## src/rtl/ble_rx_pkg.sv

```systemverilog
`timescale 1ns/1ps
`default_nettype none
// ============================================================================
// Module   : ble_rx_pkg
// Purpose  : Shared types and constants for the BLE link-layer receiver:
//            receiver state encoding, frame field lengths, the advertising
//            access address and the default CRC polynomial/seed.
// Ports    : none (package)
// Revision : 1.0 - initial release
// ============================================================================
package ble_rx_pkg;

    typedef enum logic [1:0] {
        ST_HUNT    = 2'd0,
        ST_HEADER  = 2'd1,
        ST_PAYLOAD = 2'd2,
        ST_CRC     = 2'd3
    } state_t;

    localparam int          HEADER_BITS      = 16;
    localparam int          CRC_BITS         = 24;
    localparam logic [31:0] BLE_ADV_AA       = 32'h8E89BED6;
    localparam logic [23:0] DEFAULT_CRC_POLY = 24'h00065B;
    localparam logic [23:0] DEFAULT_CRC_INIT = 24'h555555;

endpackage : ble_rx_pkg
`default_nettype wire

```

## src/rtl/ble_lfsr_dewhiten_crc.sv

```systemverilog
`timescale 1ns/1ps
`default_nettype none
// ============================================================================
// Module   : ble_lfsr_dewhiten_crc
// Purpose  : Combined 7-bit dewhitening LFSR and 24-bit CRC engine. A seed
//            pulse makes the current bit use the channel seed / CRC seed
//            instead of the stored state, so the first bit of a frame is
//            processed in the same cycle the frame is detected.
// Ports    : symbol_clk   - clock, posedge
//            rst          - asynchronous active-low reset
//            channel      - channel index, forms the whitening seed
//            seed         - use seed values for the bit processed this cycle
//            step         - advance LFSR and CRC by one bit
//            din          - raw received bit
//            dout         - dewhitened bit (combinational)
//            residue_zero - CRC value after this step is all zero
// Revision : 1.0 - initial release
// ============================================================================
module ble_lfsr_dewhiten_crc
    import ble_rx_pkg::*;
#(
    parameter logic [23:0] CRC_POLY    = DEFAULT_CRC_POLY,
    parameter logic [23:0] CRC_INIT    = DEFAULT_CRC_INIT,
    parameter bit          DEWHITEN_EN = 1'b1
) (
    input  logic       symbol_clk,
    input  logic       rst,
    input  logic [5:0] channel,
    input  logic       seed,
    input  logic       step,
    input  logic       din,
    output logic       dout,
    output logic       residue_zero
);

    logic [6:0]  r_lfsr;
    logic [6:0]  w_lfsr_cur;
    logic [6:0]  w_lfsr_nxt;
    logic [23:0] r_crc;
    logic [23:0] w_crc_cur;
    logic [23:0] w_crc_nxt;
    logic        w_fb;

    always_comb begin
        w_lfsr_cur = seed ? {1'b1, channel} : r_lfsr;
        w_crc_cur  = seed ? CRC_INIT : r_crc;

        dout = DEWHITEN_EN ? (din ^ w_lfsr_cur[0]) : din;

        // Rotate right; the bit leaving position 0 is also folded into bit 2.
        w_lfsr_nxt    = {w_lfsr_cur[0], w_lfsr_cur[6:1]};
        w_lfsr_nxt[2] = w_lfsr_nxt[2] ^ w_lfsr_cur[0];

        w_fb      = w_crc_cur[23] ^ dout;
        w_crc_nxt = {w_crc_cur[22:0], 1'b0} ^ (w_fb ? CRC_POLY : 24'h000000);
    end

    assign residue_zero = (w_crc_nxt == 24'h000000);

    always_ff @(posedge symbol_clk or negedge rst) begin
        if (!rst) begin
            r_lfsr <= '0;
            r_crc  <= '0;
        end else if (step) begin
            r_lfsr <= w_lfsr_nxt;
            r_crc  <= w_crc_nxt;
        end
    end

endmodule : ble_lfsr_dewhiten_crc
`default_nettype wire

```

## src/rtl/ble_packet_rx.sv

```systemverilog
`timescale 1ns/1ps
`default_nettype none
// ============================================================================
// Module   : ble_packet_rx
// Purpose  : Bit-serial BLE link-layer receiver. Hunts for any of NUM_AA
//            programmable access addresses, dewhitens, parses the 16-bit PDU
//            header, frames the payload by the length byte, and checks the
//            24-bit CRC once at frame end. Decoded bytes stream out.
// Ports    : symbol_clk - clock, posedge
//            rst        - asynchronous active-low reset
//            en         - receiver enable; low returns to hunting
//            symbol_in  - sliced symbol
//            acc_addr   - packed access addresses, slot i at [i*LEN +: LEN]
//            aa_enable  - per-slot match enable
//            channel    - channel index (whitening seed)
//            byte_out   - decoded header/payload byte
//            byte_valid - strobe qualifying byte_out
//            pkt_start  - strobe after an access-address match
//            pkt_done   - strobe at frame end or on length error
//            crc_ok     - CRC result, valid with pkt_done
//            len_error  - strobe, header length above MAX_PDU_LEN
//            aa_idx     - matched slot
//            pdu_len    - header length byte
//            busy       - frame in progress
// Revision : 1.0 - initial release
// ============================================================================
module ble_packet_rx
    import ble_rx_pkg::*;
#(
    parameter int          NUM_AA       = 4,
    parameter int          ACC_ADDR_LEN = 32,
    parameter int          MAX_PDU_LEN  = 255,
    parameter logic [23:0] CRC_POLY     = DEFAULT_CRC_POLY,
    parameter logic [23:0] CRC_INIT     = DEFAULT_CRC_INIT,
    parameter bit          DEWHITEN_EN  = 1'b1
) (
    input  logic                                          symbol_clk,
    input  logic                                          rst,
    input  logic                                          en,
    input  logic                                          symbol_in,
    input  logic [NUM_AA*ACC_ADDR_LEN-1:0]                acc_addr,
    input  logic [NUM_AA-1:0]                             aa_enable,
    input  logic [5:0]                                    channel,
    output logic [7:0]                                    byte_out,
    output logic                                          byte_valid,
    output logic                                          pkt_start,
    output logic                                          pkt_done,
    output logic                                          crc_ok,
    output logic                                          len_error,
    output logic [((NUM_AA > 1) ? $clog2(NUM_AA) : 1)-1:0] aa_idx,
    output logic [7:0]                                    pdu_len,
    output logic                                          busy
);

    localparam int          AA_IDX_W  = (NUM_AA > 1) ? $clog2(NUM_AA) : 1;
    localparam logic [7:0]  C_MAX_LEN = 8'(MAX_PDU_LEN);
    localparam logic [10:0] C_HDR_LAST = 11'(HEADER_BITS - 1);
    localparam logic [10:0] C_CRC_LAST = 11'(CRC_BITS - 1);

    state_t                  r_state, w_state_nxt;
    logic [ACC_ADDR_LEN-1:0] r_aa_sr;
    logic [10:0]             r_bit_cnt, w_bit_cnt_nxt;
    logic [7:0]              r_shift, w_shift_nxt;
    logic [7:0]              w_byte;
    logic [10:0]             w_pl_last;

    logic [NUM_AA-1:0]       w_slot_hit;
    logic                    w_match;
    logic [AA_IDX_W-1:0]     w_match_idx;

    logic                    w_seed, w_step, w_d, w_residue_zero;

    logic [7:0]              w_byte_out_nxt, w_pdu_len_nxt;
    logic                    w_byte_valid_nxt, w_pkt_start_nxt, w_pkt_done_nxt;
    logic                    w_crc_ok_nxt, w_len_error_nxt, w_busy_nxt;
    logic [AA_IDX_W-1:0]     w_aa_idx_nxt;

    // ------------------------------------------------------------------
    // Access-address comparators
    // ------------------------------------------------------------------
    genvar gi;
    generate
        for (gi = 0; gi < NUM_AA; gi++) begin : g_slot
            assign w_slot_hit[gi] = aa_enable[gi] &&
                (r_aa_sr == acc_addr[gi*ACC_ADDR_LEN +: ACC_ADDR_LEN]);
        end
    endgenerate

    // Descending scan so the lowest matching slot is the one left standing.
    always_comb begin
        w_match     = 1'b0;
        w_match_idx = '0;
        for (int i = NUM_AA - 1; i >= 0; i--) begin
            if (w_slot_hit[i]) begin
                w_match     = 1'b1;
                w_match_idx = AA_IDX_W'(i);
            end
        end
    end

    ble_lfsr_dewhiten_crc #(
        .CRC_POLY    (CRC_POLY),
        .CRC_INIT    (CRC_INIT),
        .DEWHITEN_EN (DEWHITEN_EN)
    ) u_engine (
        .symbol_clk   (symbol_clk),
        .rst          (rst),
        .channel      (channel),
        .seed         (w_seed),
        .step         (w_step),
        .din          (symbol_in),
        .dout         (w_d),
        .residue_zero (w_residue_zero)
    );

    assign w_byte    = {w_d, r_shift[7:1]};
    // Index of the last payload bit: pdu_len*8 - 1 (pdu_len >= 1 here).
    assign w_pl_last = {r_pdu_len_m1(pdu_len), 3'b111};

    function automatic logic [7:0] r_pdu_len_m1(input logic [7:0] len);
        return len - 8'd1;
    endfunction

    // ------------------------------------------------------------------
    // Next-state and registered-output logic
    // ------------------------------------------------------------------
    always_comb begin
        w_state_nxt      = r_state;
        w_bit_cnt_nxt    = r_bit_cnt;
        w_shift_nxt      = r_shift;
        w_byte_out_nxt   = byte_out;
        w_byte_valid_nxt = 1'b0;
        w_pkt_start_nxt  = 1'b0;
        w_pkt_done_nxt   = 1'b0;
        w_len_error_nxt  = 1'b0;
        w_crc_ok_nxt     = crc_ok;
        w_aa_idx_nxt     = aa_idx;
        w_pdu_len_nxt    = pdu_len;
        w_seed           = 1'b0;
        w_step           = 1'b0;

        if (!en) begin
            w_state_nxt   = ST_HUNT;
            w_bit_cnt_nxt = '0;
        end else begin
            case (r_state)
                ST_HUNT: begin
                    if (w_match) begin
                        // The bit arriving on the match edge is header bit 0.
                        w_seed          = 1'b1;
                        w_step          = 1'b1;
                        w_shift_nxt     = w_byte;
                        w_bit_cnt_nxt   = 11'd1;
                        w_state_nxt     = ST_HEADER;
                        w_aa_idx_nxt    = w_match_idx;
                        w_pkt_start_nxt = 1'b1;
                        w_crc_ok_nxt    = 1'b0;
                        w_pdu_len_nxt   = 8'd0;
                    end
                end

                ST_HEADER: begin
                    w_step      = 1'b1;
                    w_shift_nxt = w_byte;
                    if (r_bit_cnt[2:0] == 3'b111) begin
                        w_byte_out_nxt   = w_byte;
                        w_byte_valid_nxt = 1'b1;
                    end
                    if (r_bit_cnt == C_HDR_LAST) begin
                        w_bit_cnt_nxt = '0;
                        w_pdu_len_nxt = w_byte;
                        if (w_byte > C_MAX_LEN) begin
                            w_len_error_nxt = 1'b1;
                            w_pkt_done_nxt  = 1'b1;
                            w_crc_ok_nxt    = 1'b0;
                            w_state_nxt     = ST_HUNT;
                        end else if (w_byte == 8'd0) begin
                            w_state_nxt = ST_CRC;
                        end else begin
                            w_state_nxt = ST_PAYLOAD;
                        end
                    end else begin
                        w_bit_cnt_nxt = r_bit_cnt + 11'd1;
                    end
                end

                ST_PAYLOAD: begin
                    w_step      = 1'b1;
                    w_shift_nxt = w_byte;
                    if (r_bit_cnt[2:0] == 3'b111) begin
                        w_byte_out_nxt   = w_byte;
                        w_byte_valid_nxt = 1'b1;
                    end
                    if (r_bit_cnt == w_pl_last) begin
                        w_bit_cnt_nxt = '0;
                        w_state_nxt   = ST_CRC;
                    end else begin
                        w_bit_cnt_nxt = r_bit_cnt + 11'd1;
                    end
                end

                ST_CRC: begin
                    w_step = 1'b1;
                    if (r_bit_cnt == C_CRC_LAST) begin
                        w_bit_cnt_nxt  = '0;
                        w_pkt_done_nxt = 1'b1;
                        w_crc_ok_nxt   = w_residue_zero;
                        w_state_nxt    = ST_HUNT;
                    end else begin
                        w_bit_cnt_nxt = r_bit_cnt + 11'd1;
                    end
                end

                default: begin
                    w_state_nxt   = ST_HUNT;
                    w_bit_cnt_nxt = '0;
                end
            endcase
        end

        w_busy_nxt = (w_state_nxt != ST_HUNT);
    end

    always_ff @(posedge symbol_clk or negedge rst) begin
        if (!rst) begin
            r_state    <= ST_HUNT;
            r_aa_sr    <= '0;
            r_bit_cnt  <= '0;
            r_shift    <= '0;
            byte_out   <= '0;
            byte_valid <= 1'b0;
            pkt_start  <= 1'b0;
            pkt_done   <= 1'b0;
            crc_ok     <= 1'b0;
            len_error  <= 1'b0;
            aa_idx     <= '0;
            pdu_len    <= '0;
            busy       <= 1'b0;
        end else begin
            r_state    <= w_state_nxt;
            r_aa_sr    <= {r_aa_sr[ACC_ADDR_LEN-2:0], symbol_in};
            r_bit_cnt  <= w_bit_cnt_nxt;
            r_shift    <= w_shift_nxt;
            byte_out   <= w_byte_out_nxt;
            byte_valid <= w_byte_valid_nxt;
            pkt_start  <= w_pkt_start_nxt;
            pkt_done   <= w_pkt_done_nxt;
            crc_ok     <= w_crc_ok_nxt;
            len_error  <= w_len_error_nxt;
            aa_idx     <= w_aa_idx_nxt;
            pdu_len    <= w_pdu_len_nxt;
            busy       <= w_busy_nxt;
        end
    end

endmodule : ble_packet_rx
`default_nettype wire

```

## config.mk

```make
export PLATFORM = ihp-sg13g2
export DESIGN_NAME = ble_packet_rx
export DESIGN_NICKNAME = d
export VERILOG_FILES = /design/src/rtl/ble_rx_pkg.sv /design/src/rtl/ble_lfsr_dewhiten_crc.sv /design/src/rtl/ble_packet_rx.sv
export SDC_FILE = /design/constraint.sdc
export NUM_CORES = 1
export LEC_CHECK = 0
export BUFFER_PORTS_ARGS = -buffer_cell sg13g2_buf_2
export CAP_MARGIN = 20
export CORE_MARGIN = 35
export CORE_UTILIZATION = 50
export CTS_BUF_LIST = sg13g2_buf_8
export CTS_CLUSTER_SIZE = 8
export DETAILED_ROUTE_END_ITERATION = 7
export MAX_ROUTING_LAYER = Metal4
export PLACE_DENSITY = 0.75
export SETUP_SLACK_MARGIN = 0.5
export SKIP_CTS_REPAIR_TIMING = 1
export SYNTH_ARGS = -nofsm -noshare
export SYNTH_HDL_FRONTEND = slang
export SYNTH_HIERARCHICAL = 1
export SYNTH_SLANG_ARGS = --single-unit
```

## constraint.sdc

```tcl
create_clock -name symbol_clk -period 3.1 [get_ports symbol_clk]
set_input_delay 0.465 -clock symbol_clk [delete_from_list [all_inputs] [get_ports symbol_clk]]
set_output_delay 0.465 -clock symbol_clk [all_outputs]
set_load 0.005 [all_outputs]
```

==> flow_summary.toml, run 1 <==
[critical_path]
startpoint_type = "register"
crit_slowest_cell = "dfrbpq_1"
cpPeakStageDelay_ps = 320
crit_fanout = 8
path_delay_family = "simple AND/OR/NAND/NOR gates"
crit_arrival_ps = 2540
reg2reg_from = "r_aa_sr[22]"
crit_chain = "xor2_1, nor4_1, nand4_1, nor2_1, nand4_1, nand4_1, and2_2, nand2_1, o21ai_1, xor2_1, nor4_1, a21oi_1, a221oi_1, a21oi_1, a21oi_1"
cp.required_ps = 3200
crit_path_end_kind = "register"
cp-startpoint = "r_aa_sr[22]"
crit_buf_inv = 0
path_class = "register to register"

[routing]
vias = 6125
wl_metal4_mm = 1.61
vias_per_cell = 6.65
routed_wl_mm = 32.3
ant_nets = 0
wl_metal2_mm = 17.0
dr.max_layer_used = "Metal4"
wl_metal3_mm = 13.7
firstDrtPassIters = 5
drc = 0
drt_iter0_markers = 429
drt-wirelength-per-cell_um = 35.1

[synth]
seq_area_frac_synth_pct = 41.7
syn_nets = 873
ys.flop_type = "dfrbpq_1"
synth-seq-cells = 106
synth_area_per_cell_um2 = 17.0
yosys_warnings = 4
synth.area.top_cells = "dfrbpq_1 (42%), xor2_1 (12%), mux2_1 (6.4%), nor4_1 (4.8%), xnor2_1 (3.8%)"
syn_area_mm2 = 0.0124
yosysUniqueCellTypes = 40
synth_top_area_cell = "dfrbpq_1"
netlist.area_leader.share_pct = 41.7
synth_cells = 731

[final_layout]
layout-drive-gt1-share_pct = 22.5
areaGrowthSynthToFinish_pct = 13.1
diodes = 0
fillers = 1270
mostFrequentLayoutCell = "buf_2"
final_cell_mix = "buf_2 (167), xor2_1 (102), dfrbpq_1 (98), nor4_1 (55), o21ai_1 (46)"
final_nets = 1059

[sta]
max_freq_mhz = 410
fin_skew_ps = 5.55
whs_ps = 290
grt_setup_unrepaired = "no"
slew_violations = 0
relSlewSlack_pct = 83.8
finalHoldViolCount = 0
period_share_pct = 78.7
setup_violations = 0
fin_tns_setup_ps = 0
drv_fanout = 1
finalCriticalPeriod_ps = 2440
tightest_slew_ps = 406

[clock_tree]
clk_pin_slew_ps = 40
cts_tree = "done"
clk_latency_ps = 230
cts.sinks = 106
htree_levels = 4
cts.path.max_buffers = 2
clock-root-buffer = "buf_8"
cts_inserted_buffers = 17

[global_routing]
grt_first_pass_wirelength_mm = 46.4
grtUsageTotal_pct = 11.1
grt_pass1_vias = 6157
grt_overflow = 0
antenna_found_initial = 0
grt_max_degree = 17

[worst_hold_path]
min-delay-start = "r_aa_sr[4]"
hold_path.class = "register to register"

[power_and_ir_drop]
internal_power_mw = 2.56
p_leak_nw = 687
clockPowerShare_pct = 23.3
power_density_mw_per_mm2 = 224
seqPwrFrac_pct = 63.9
p_sw_mw = 0.593
peakVddDrop_uv = 2460
power.share.switching_pct = 18.8
p_comb_share_pct = 12.8

[placed_design]
hpwl_mm = 26.9
routabilityCongestion = 0.724
port_buffers = 164

[floorplanning]
coreArea_mm2 = 0.0238
die-area_mm2 = 0.0519
ioPinCount = 166
nWellTaps = 0
rows = 40
die_w_um = 228
initial_core_util_pct = 52.3
die_h_um = 228

[job]
max_cap_violations = 0

[status]
status = "finished with violations"
violations = "fanout limit"
## final cells by class
cell class	instances	area, um2	share of cell area [%]
Clock inverter	6	32.7	0.232
Timing Repair Buffer	211	1830	13.0
Inverter	22	120	0.851
Tie cell	1	7.26	0.0516
Clock buffer	17	401	2.85
Sequential cell	106	5210	37.0
Multi-Input combinational cell	558	6470	46.0
## worst paths after layout
check,end,slack (ps),depth (start not counted)
max,r_state[0],660,15
min,r_aa_sr[5],290,0
max in group asynchronous,r_bit_cnt[4],1790,5
min in group asynchronous,u_engine/r_lfsr[2],440,1
min reg2reg,r_aa_sr[5],290,0
max reg2reg,r_state[0],660,15
## state kept, by name (all words and copies together) (netlist names)
signal / count
r_aa_sr: 32
u_engine/r_crc: 24
r_bit_cnt: 11
byte_out: 8
pdu_len: 8
r_shift: 7
u_engine/r_lfsr: 7
aa_idx: 2
r_state: 2
busy: 1
byte_valid: 1
crc_ok: 1
pkt_done: 1
pkt_start: 1
## routing by layer
metal	up-vias	GRT usage (%)
Metal1	3044	-
Metal2	2849	20.3
Metal3	232	12.2
Metal4	0	0.623
Metal5	-	-
## synthesized netlist by cell type, types with 4 or more instances
master    instances
dfrbpq_1        106
xor2_1          102
nor4_1           55
o21ai_1          46
mux2_1           44
nor2_1           41
nand2b_1         33
xnor2_1          33
nand4_1          29
nand3_1          28
nand2_1          26
a21oi_1          25
inv_1            22
nor3_1           22
buf_1            13
buf_8            13
nor2b_1          12
a22oi_1          11
buf_4            10
a221oi_1          9
buf_2             7
nand3b_1          7
and2_1            5
or2_1             4
## logic make-up after synthesis
logic type | count (synthesis) | synth area share (%)
AO/OA/AOI/OAI | 94 | 7.51
XOR/XNOR | 135 | 15.7
buffers and inverters | 66 | 6.23
flip-flops | 106 | 41.7
multiplexers | 45 | 6.58
other | 1 | 0.0583
AND/OR/NAND/NOR | 284 | 22.2
## power by group through the flow
stage | clock network, mW | registers (mW) | logic (mW)
after floorplan | 0 | 2.00 | 0.278
after global placement | 0 | 2.03 | 0.390
after detailed placement | 0 | 2.03 | 0.395
after CTS | 0.741 | 2.01 | 0.397
after global routing | 0.788 | 2.03 | 0.439
final | 0.735 | 2.02 | 0.406
## stage by stage
stage	cells	utilization (%)	cell area [um2]	power, mW	worst slack [ps]
finish	921	59.1	14100	3.16	660
global route	921	59.1	14100	3.25	509
CTS	919	59.0	14000	3.15	567
detailed placement	896	57.2	13600	2.43	466
global placement	896	57.2	13600	2.42	538
floorplan	731	-	12400	2.27	723
No activity file was read; power rests on OpenSTA's default activity.
==> run 2: changes to the inputs <==
--- a/config.mk
+++ b/config.mk
@@ -5,6 +5,7 @@
 export SDC_FILE = /design/constraint.sdc
 export NUM_CORES = 1
 export LEC_CHECK = 0
+export ABC_AREA = 1
 export BUFFER_PORTS_ARGS = -buffer_cell sg13g2_buf_2
 export CAP_MARGIN = 20
 export CORE_MARGIN = 35
@@ -13,7 +14,7 @@
 export CTS_CLUSTER_SIZE = 8
 export DETAILED_ROUTE_END_ITERATION = 7
 export MAX_ROUTING_LAYER = Metal4
-export PLACE_DENSITY = 0.75
+export PLACE_DENSITY = 0.73
 export SETUP_SLACK_MARGIN = 0.5
 export SKIP_CTS_REPAIR_TIMING = 1
 export SYNTH_ARGS = -nofsm -noshare
==> constraint.sdc (replaced) <==
create_clock -name symbol_clk -period 2.3 [get_ports symbol_clk]
set_input_delay 0.345 -clock symbol_clk [delete_from_list [all_inputs] [get_ports symbol_clk]]
set_output_delay 0.345 -clock symbol_clk [all_outputs]
set_load 0.005 [all_outputs]
==> flow_summary.toml, run 2 <==
[status]
status = "finished with violations"
violations = "fanout limit"

[critical_path]
crit_fanout = 3
crit_path_end_kind = "register"
cp_common_cell = "nand3_1"
rrSetupSlack_ps = 130
cp.required_ps = 2410
path_class = "register to register"
startpoint_type = "register"
crit_slowest_cell = "dfrbpq_2"
crit_chain = "inv_1, nand2_1, nand3_1, nor2_1, nand4_1, nor2_1, nand3_1, buf_4, nand2_1, nor2_2, nor3_2, inv_4, nand2_2, nand3_1, nand3_1, nand3_1, nor3_2, nor2b_2, nand4_1, nand2_1"
r2r_cells = 20
crit_arrival_ps = 2290
cpPeakStageDelay_ps = 230

[routing]
ant_nets = 0
routed_wl_mm = 41.3
drt-wirelength-per-cell_um = 29.7
vias_per_cell = 6.03
drt_iter0_markers = 537
firstDrtPassIters = 5
drc = 0
vias = 8381

[sta]
fin_skew_ps = 6.95
slew_violations = 0
relSlewSlack_pct = 87.8
tightest_slew_ps = 307
setup_violations = 0
fin_tns_setup_ps = 0
finalCriticalPeriod_ps = 2170
drv_fanout = 1
max_freq_mhz = 460
period_share_pct = 94.5
finalHoldViolCount = 0
grt_setup_unrepaired = "yes"

[floorplanning]
ioPinCount = 166
coreArea_mm2 = 0.0282
die_h_um = 240
nWellTaps = 0
rows = 44
initial_core_util_pct = 51.0
die-area_mm2 = 0.0574
die_w_um = 240

[global_routing]
antenna_found_initial = 0
grt_overflow = 0
grtUsageTotal_pct = 12.7
grt_max_degree = 17
grt_first_pass_wirelength_mm = 59.3
grt_pass1_vias = 8228

[power_and_ir_drop]
p_total_mw = 4.64
clockPowerShare_pct = 21.5
internal_power_mw = 3.64
p_sw_mw = 0.997
power.share.switching_pct = 21.5
seqPwrFrac_pct = 61.5
peakVddDrop_uv = 11100
power_density_mw_per_mm2 = 276
p_comb_share_pct = 17.0
p_leak_nw = 794

[placed_design]
dp.cells = 1329
hpwl_mm = 34.6
routabilityCongestion = 0.754
port_buffers = 164

[job]
max_cap_violations = 0

[synth]
synth_top_area_cell = "dfrbpq_1"
syn_nets = 1262
synth.area.top_cells = "dfrbpq_1 (36%), nand2_1 (14%), nor2_1 (6.4%), xnor2_1 (6.3%), inv_1 (5.0%)"
seq_area_frac_synth_pct = 36.1
synth-seq-cells = 106
yosys-top-cells-count = "nand2_1 (273), inv_1 (133), nor2_1 (127)"
yosysMostFrequentCell = "nand2_1"
yosysUniqueCellTypes = 37
synth_area_per_cell_um2 = 12.8
yosys_warnings = 4
syn_area_mm2 = 0.0144
ys.flop_type = "dfrbpq_1"
netlist.area_leader.share_pct = 36.1
synth_cells = 1120

[clock_tree]
cts_inserted_buffers = 17
clk_pin_slew_ps = 30
clk_latency_ps = 240
htree_levels = 4
cts_tree = "done"
cts.sinks = 106
cts.path.max_buffers = 2
clock-root-buffer = "buf_8"

[final_layout]
mostFrequentLayoutCell = "nand2_1"
final_cell_count_no_fill = 1390
final_nets = 1528
diodes = 0
final_cell_mix = "nand2_1 (264), buf_2 (189), inv_1 (134), nor2_1 (125), buf_1 (91)"
top_register = "r_aa_sr"
areaGrowthSynthToFinish_pct = 16.8
layout-drive-gt1-share_pct = 22.9
largest_register_ff_count = 32
reg_top3 = "r_aa_sr: 32 flops, u_engine/r_crc: 24 flops, r_bit_cnt: 11 flops"

[worst_hold_path]
hold_path.class = "input pin to register"
hold_depth = 1
[run 2: changes by cell type after synthesis, sizes merged, moves of 5 or more]
cell   delta
or2       -5
nor2     +91
nor2b     +6
xor2     -90
nor4     -40
nand3    +50
nand2   +260
mux2     -37
o21ai    -14
a22oi    +20
inv     +133
nand4     +6
xnor2    +29
[run 2: layout make-up]
class | count | area (um2)
fill | 1594 | 11400
multi-input combinational | 812 | 7530
sequential | 106 | 5230
timing repair buffer | 293 | 2610
inverter | 155 | 969
clock buffer | 17 | 401
clock inverter | 6 | 32.7
tie | 1 | 7.26
[run 2: kinds of logic (layout without fill, tap and decap cells)]
family | Yosys count | count (layout) | share of synthesized area (%)
other | 1 | 1 | 0.0505
AOI/OAI and AO/OA | 92 | 92 | 6.38
muxes | 8 | 8 | 1.01
xor gates and xnor gates | 74 | 74 | 7.47
and+or+nand+nor | 638 | 638 | 36.6
DFF | 106 | 106 | 36.1
buffers and inverters | 201 | 471 | 12.3
[run 2: worst paths after layout]
kind	startpoint	end
min in group asynchronous	rst	aa_idx[1]
hold / removal	symbol_in	r_aa_sr[0]
setup reg to reg	r_aa_sr[0]	crc_ok
setup / recovery	r_aa_sr[0]	crc_ok
hold reg to reg	r_aa_sr[22]	r_aa_sr[23]
max in group asynchronous	rst	r_aa_sr[25]
[run 2: worst max-delay path: cells and delay by family (launching register included)]
kind,cells,cell delay [ps]
buffers and inverters,3,250
AND/OR/NAND/NOR,17,1570
flip-flops,1,230
[run 2: power groups by stage]
| stage | sequential [mW] | clock, mW | combinational [mW] |
|---|---|---|---|
| finish | 2.85 | 0.996 | 0.790 |
| global route | 2.87 | 1.08 | 0.871 |
| CTS | 2.85 | 1.01 | 0.725 |
| detailed placement | 2.87 | 0 | 0.719 |
| global placement | 2.87 | 0 | 0.710 |
| floorplan | 2.82 | 0 | 0.489 |
[run 2: per-stage QoR]
stage                     worst slack, ps  hold WS (ps)  cell area [um2]  util [%]
after floorplan                       322           212            14400         -
after global placement               75.7           276            15800      55.9
after detailed placement             47.2           281            15800      55.9
after CTS                            1.45           195            16200      57.4
after global routing                -7.71           187            16800      59.6
final                                 125           215            16800      59.6
[run 2: metal layers]
layer,global-route usage (%),routed length (um),vias to the layer above
Metal3,16.0,20000,385
Metal4,0.593,2970,0
Metal2,20.5,18300,3812
Metal1,-,-,4184
Metal5,-,0,-
==> run 3: changes to the inputs <==
--- a/config.mk
+++ b/config.mk
@@ -8,13 +8,15 @@
 export ABC_AREA = 1
 export BUFFER_PORTS_ARGS = -buffer_cell sg13g2_buf_2
 export CAP_MARGIN = 20
+export CELL_PAD_IN_SITES_DETAIL_PLACEMENT = 2
+export CELL_PAD_IN_SITES_GLOBAL_PLACEMENT = 2
 export CORE_MARGIN = 35
-export CORE_UTILIZATION = 50
+export CORE_UTILIZATION = 35
 export CTS_BUF_LIST = sg13g2_buf_8
 export CTS_CLUSTER_SIZE = 8
 export DETAILED_ROUTE_END_ITERATION = 7
 export MAX_ROUTING_LAYER = Metal4
-export PLACE_DENSITY = 0.73
+export PLACE_DENSITY_LB_ADDON = 0.1
 export SETUP_SLACK_MARGIN = 0.5
 export SKIP_CTS_REPAIR_TIMING = 1
 export SYNTH_ARGS = -nofsm -noshare
==> flow_summary.toml, run 3 (synthesized netlist as in run 2, its figures left out) <==
[critical_path]
rrSetupSlack_ps = 70
crit_end = "crc_ok"
r2r_cells = 20
cp.required_ps = 2420
crit_path_end_kind = "register"
crit_arrival_ps = 2350
crit_fanout = 7
cp-startpoint = "r_aa_sr[25]"
reg2reg_from = "r_aa_sr[25]"
path_class = "register to register"
r2r-end = "crc_ok"
startpoint_type = "register"

[final_layout]
diodes = 0
final_cell_mix = "nand2_1 (248), buf_2 (187), inv_1 (133), nor2_1 (120), buf_1 (89)"
finalInstanceArea_mm2 = 0.0172
largest_register_ff_count = 32
top_register = "r_aa_sr"
layout-drive-gt1-share_pct = 25.7
final_util_pct = 43.2
mostFrequentLayoutCell = "nand2_1"
fillers = 2814
final_nets = 1541
areaGrowthSynthToFinish_pct = 19.7
reg_top3 = "r_aa_sr: 32 flops, u_engine/r_crc: 24 flops, r_bit_cnt: 11 flops"

[floorplanning]
rows = 52
die_h_um = 273
ioPinCount = 166
initial_core_util_pct = 36.1
nWellTaps = 0
coreArea_mm2 = 0.0398
die-area_mm2 = 0.0743
die_w_um = 273

[clock_tree]
clk_pin_slew_ps = 30
cts.sinks = 106
clk_latency_ps = 240
cts_tree = "done"
cts.path.max_buffers = 2
clock-root-buffer = "buf_8"
htree_levels = 4
cts_inserted_buffers = 17

[sta]
relSlewSlack_pct = 83.8
finalHoldViolCount = 0
max_freq_mhz = 449
grt_setup_unrepaired = "yes"
setup_slack_ps = 74.6
finalCriticalPeriod_ps = 2230
setup_violations = 0
drv_fanout = 1
tightest_slew_ps = 407
period_share_pct = 96.8
fin_skew_ps = 6.12
slew_violations = 0

[global_routing]
grt_overflow = 0
grt_first_pass_wirelength_mm = 71.1
grt_pass1_vias = 9005
grtUsageTotal_pct = 12.0
antenna_found_initial = 0
grt_max_degree = 17

[power_and_ir_drop]
power_density_mw_per_mm2 = 276
p_total_mw = 4.75
p_leak_nw = 1450
peakVddDrop_uv = 5890

[routing]
drt_iter0_markers = 442
drt-wirelength-per-cell_um = 35.8
ant_nets = 0
drc = 0
routed_wl_mm = 50.3
firstDrtPassIters = 5
vias_per_cell = 5.88
vias = 8248

[job]
max_cap_violations = 0

[worst_hold_path]
hold_depth = 1
hold_path.class = "input pin to register"

[status]
status = "finished with violations"
violations = "fanout limit"

[placed_design]
port_buffers = 164
placed_area_mm2 = 0.0161
routabilityCongestion = 0.701
post-place-ws_ps = -132
hpwl_mm = 43.4
## run 3: critical path, stage by stage (launching register included)
cell and delay, ps:
dfrbpq_1 180, buf_2 150, a22oi_1 130, nand3_1 110, nor4_2 120, nand2_1 80, nor2_1 70, nand3_1 170
nand2_2 80, nor2_2 50, nor3_2 100, buf_8 110, inv_4 20, buf_1 60, buf_1 140, nand2_1 70
nand3_1 120, nor3_2 90, nor2b_1 110, nand4_1 100, nand2_1 50
## run 3: worst min-delay path by stage
| stage | end | from | slack (ps) |
|---|---|---|---|
| 5_1_grt | r_aa_sr[0] | symbol_in | 200 |
| 6_report | r_aa_sr[0] | symbol_in | 230 |
| 2_1_floorplan | r_aa_sr[11] | r_aa_sr[10] | 210 |
| 3_5_place_dp | r_aa_sr[30] | r_aa_sr[29] | 270 |
| 4_1_cts | r_aa_sr[0] | symbol_in | 210 |
| 3_3_place_gp | r_aa_sr[30] | r_aa_sr[29] | 270 |
## run 3: stage by stage
stage | setup TNS [ps] | cells | hold slack [ps]
4_1_cts | -497 | 1380 | 211
3_5_place_dp | -869 | 1357 | 270
2_1_floorplan | 0 | 1120 | 212
6_report | 0 | 1403 | 227
3_3_place_gp | -235 | 1357 | 270
5_1_grt | -511 | 1403 | 200
## run 3: where the power goes
group / internal, mW / switching (mW)
sequential: 2.75 / 0.118
clock: 0.548 / 0.471
combinational: 0.368 / 0.490
## run 3: layout make-up
type | count | area [um2] | area share, %
Tie cell | 1 | 7.26 | 0.0422
Clock inverter | 6 | 32.7 | 0.190
Timing Repair Buffer | 306 | 2920 | 17.0
Multi-Input combinational cell | 812 | 7630 | 44.4
Clock buffer | 17 | 401 | 2.33
Inverter | 155 | 967 | 5.62
Sequential cell | 106 | 5240 | 30.5
## run 3: per-layer routing
metal	GRT usage, %	vias to the layer above	routed length, um
Metal4	0.121	0	829
Metal3	13.4	118	21500
Metal1	-	4224	-
Metal5	-	-	0
Metal2	22.1	3906	27900
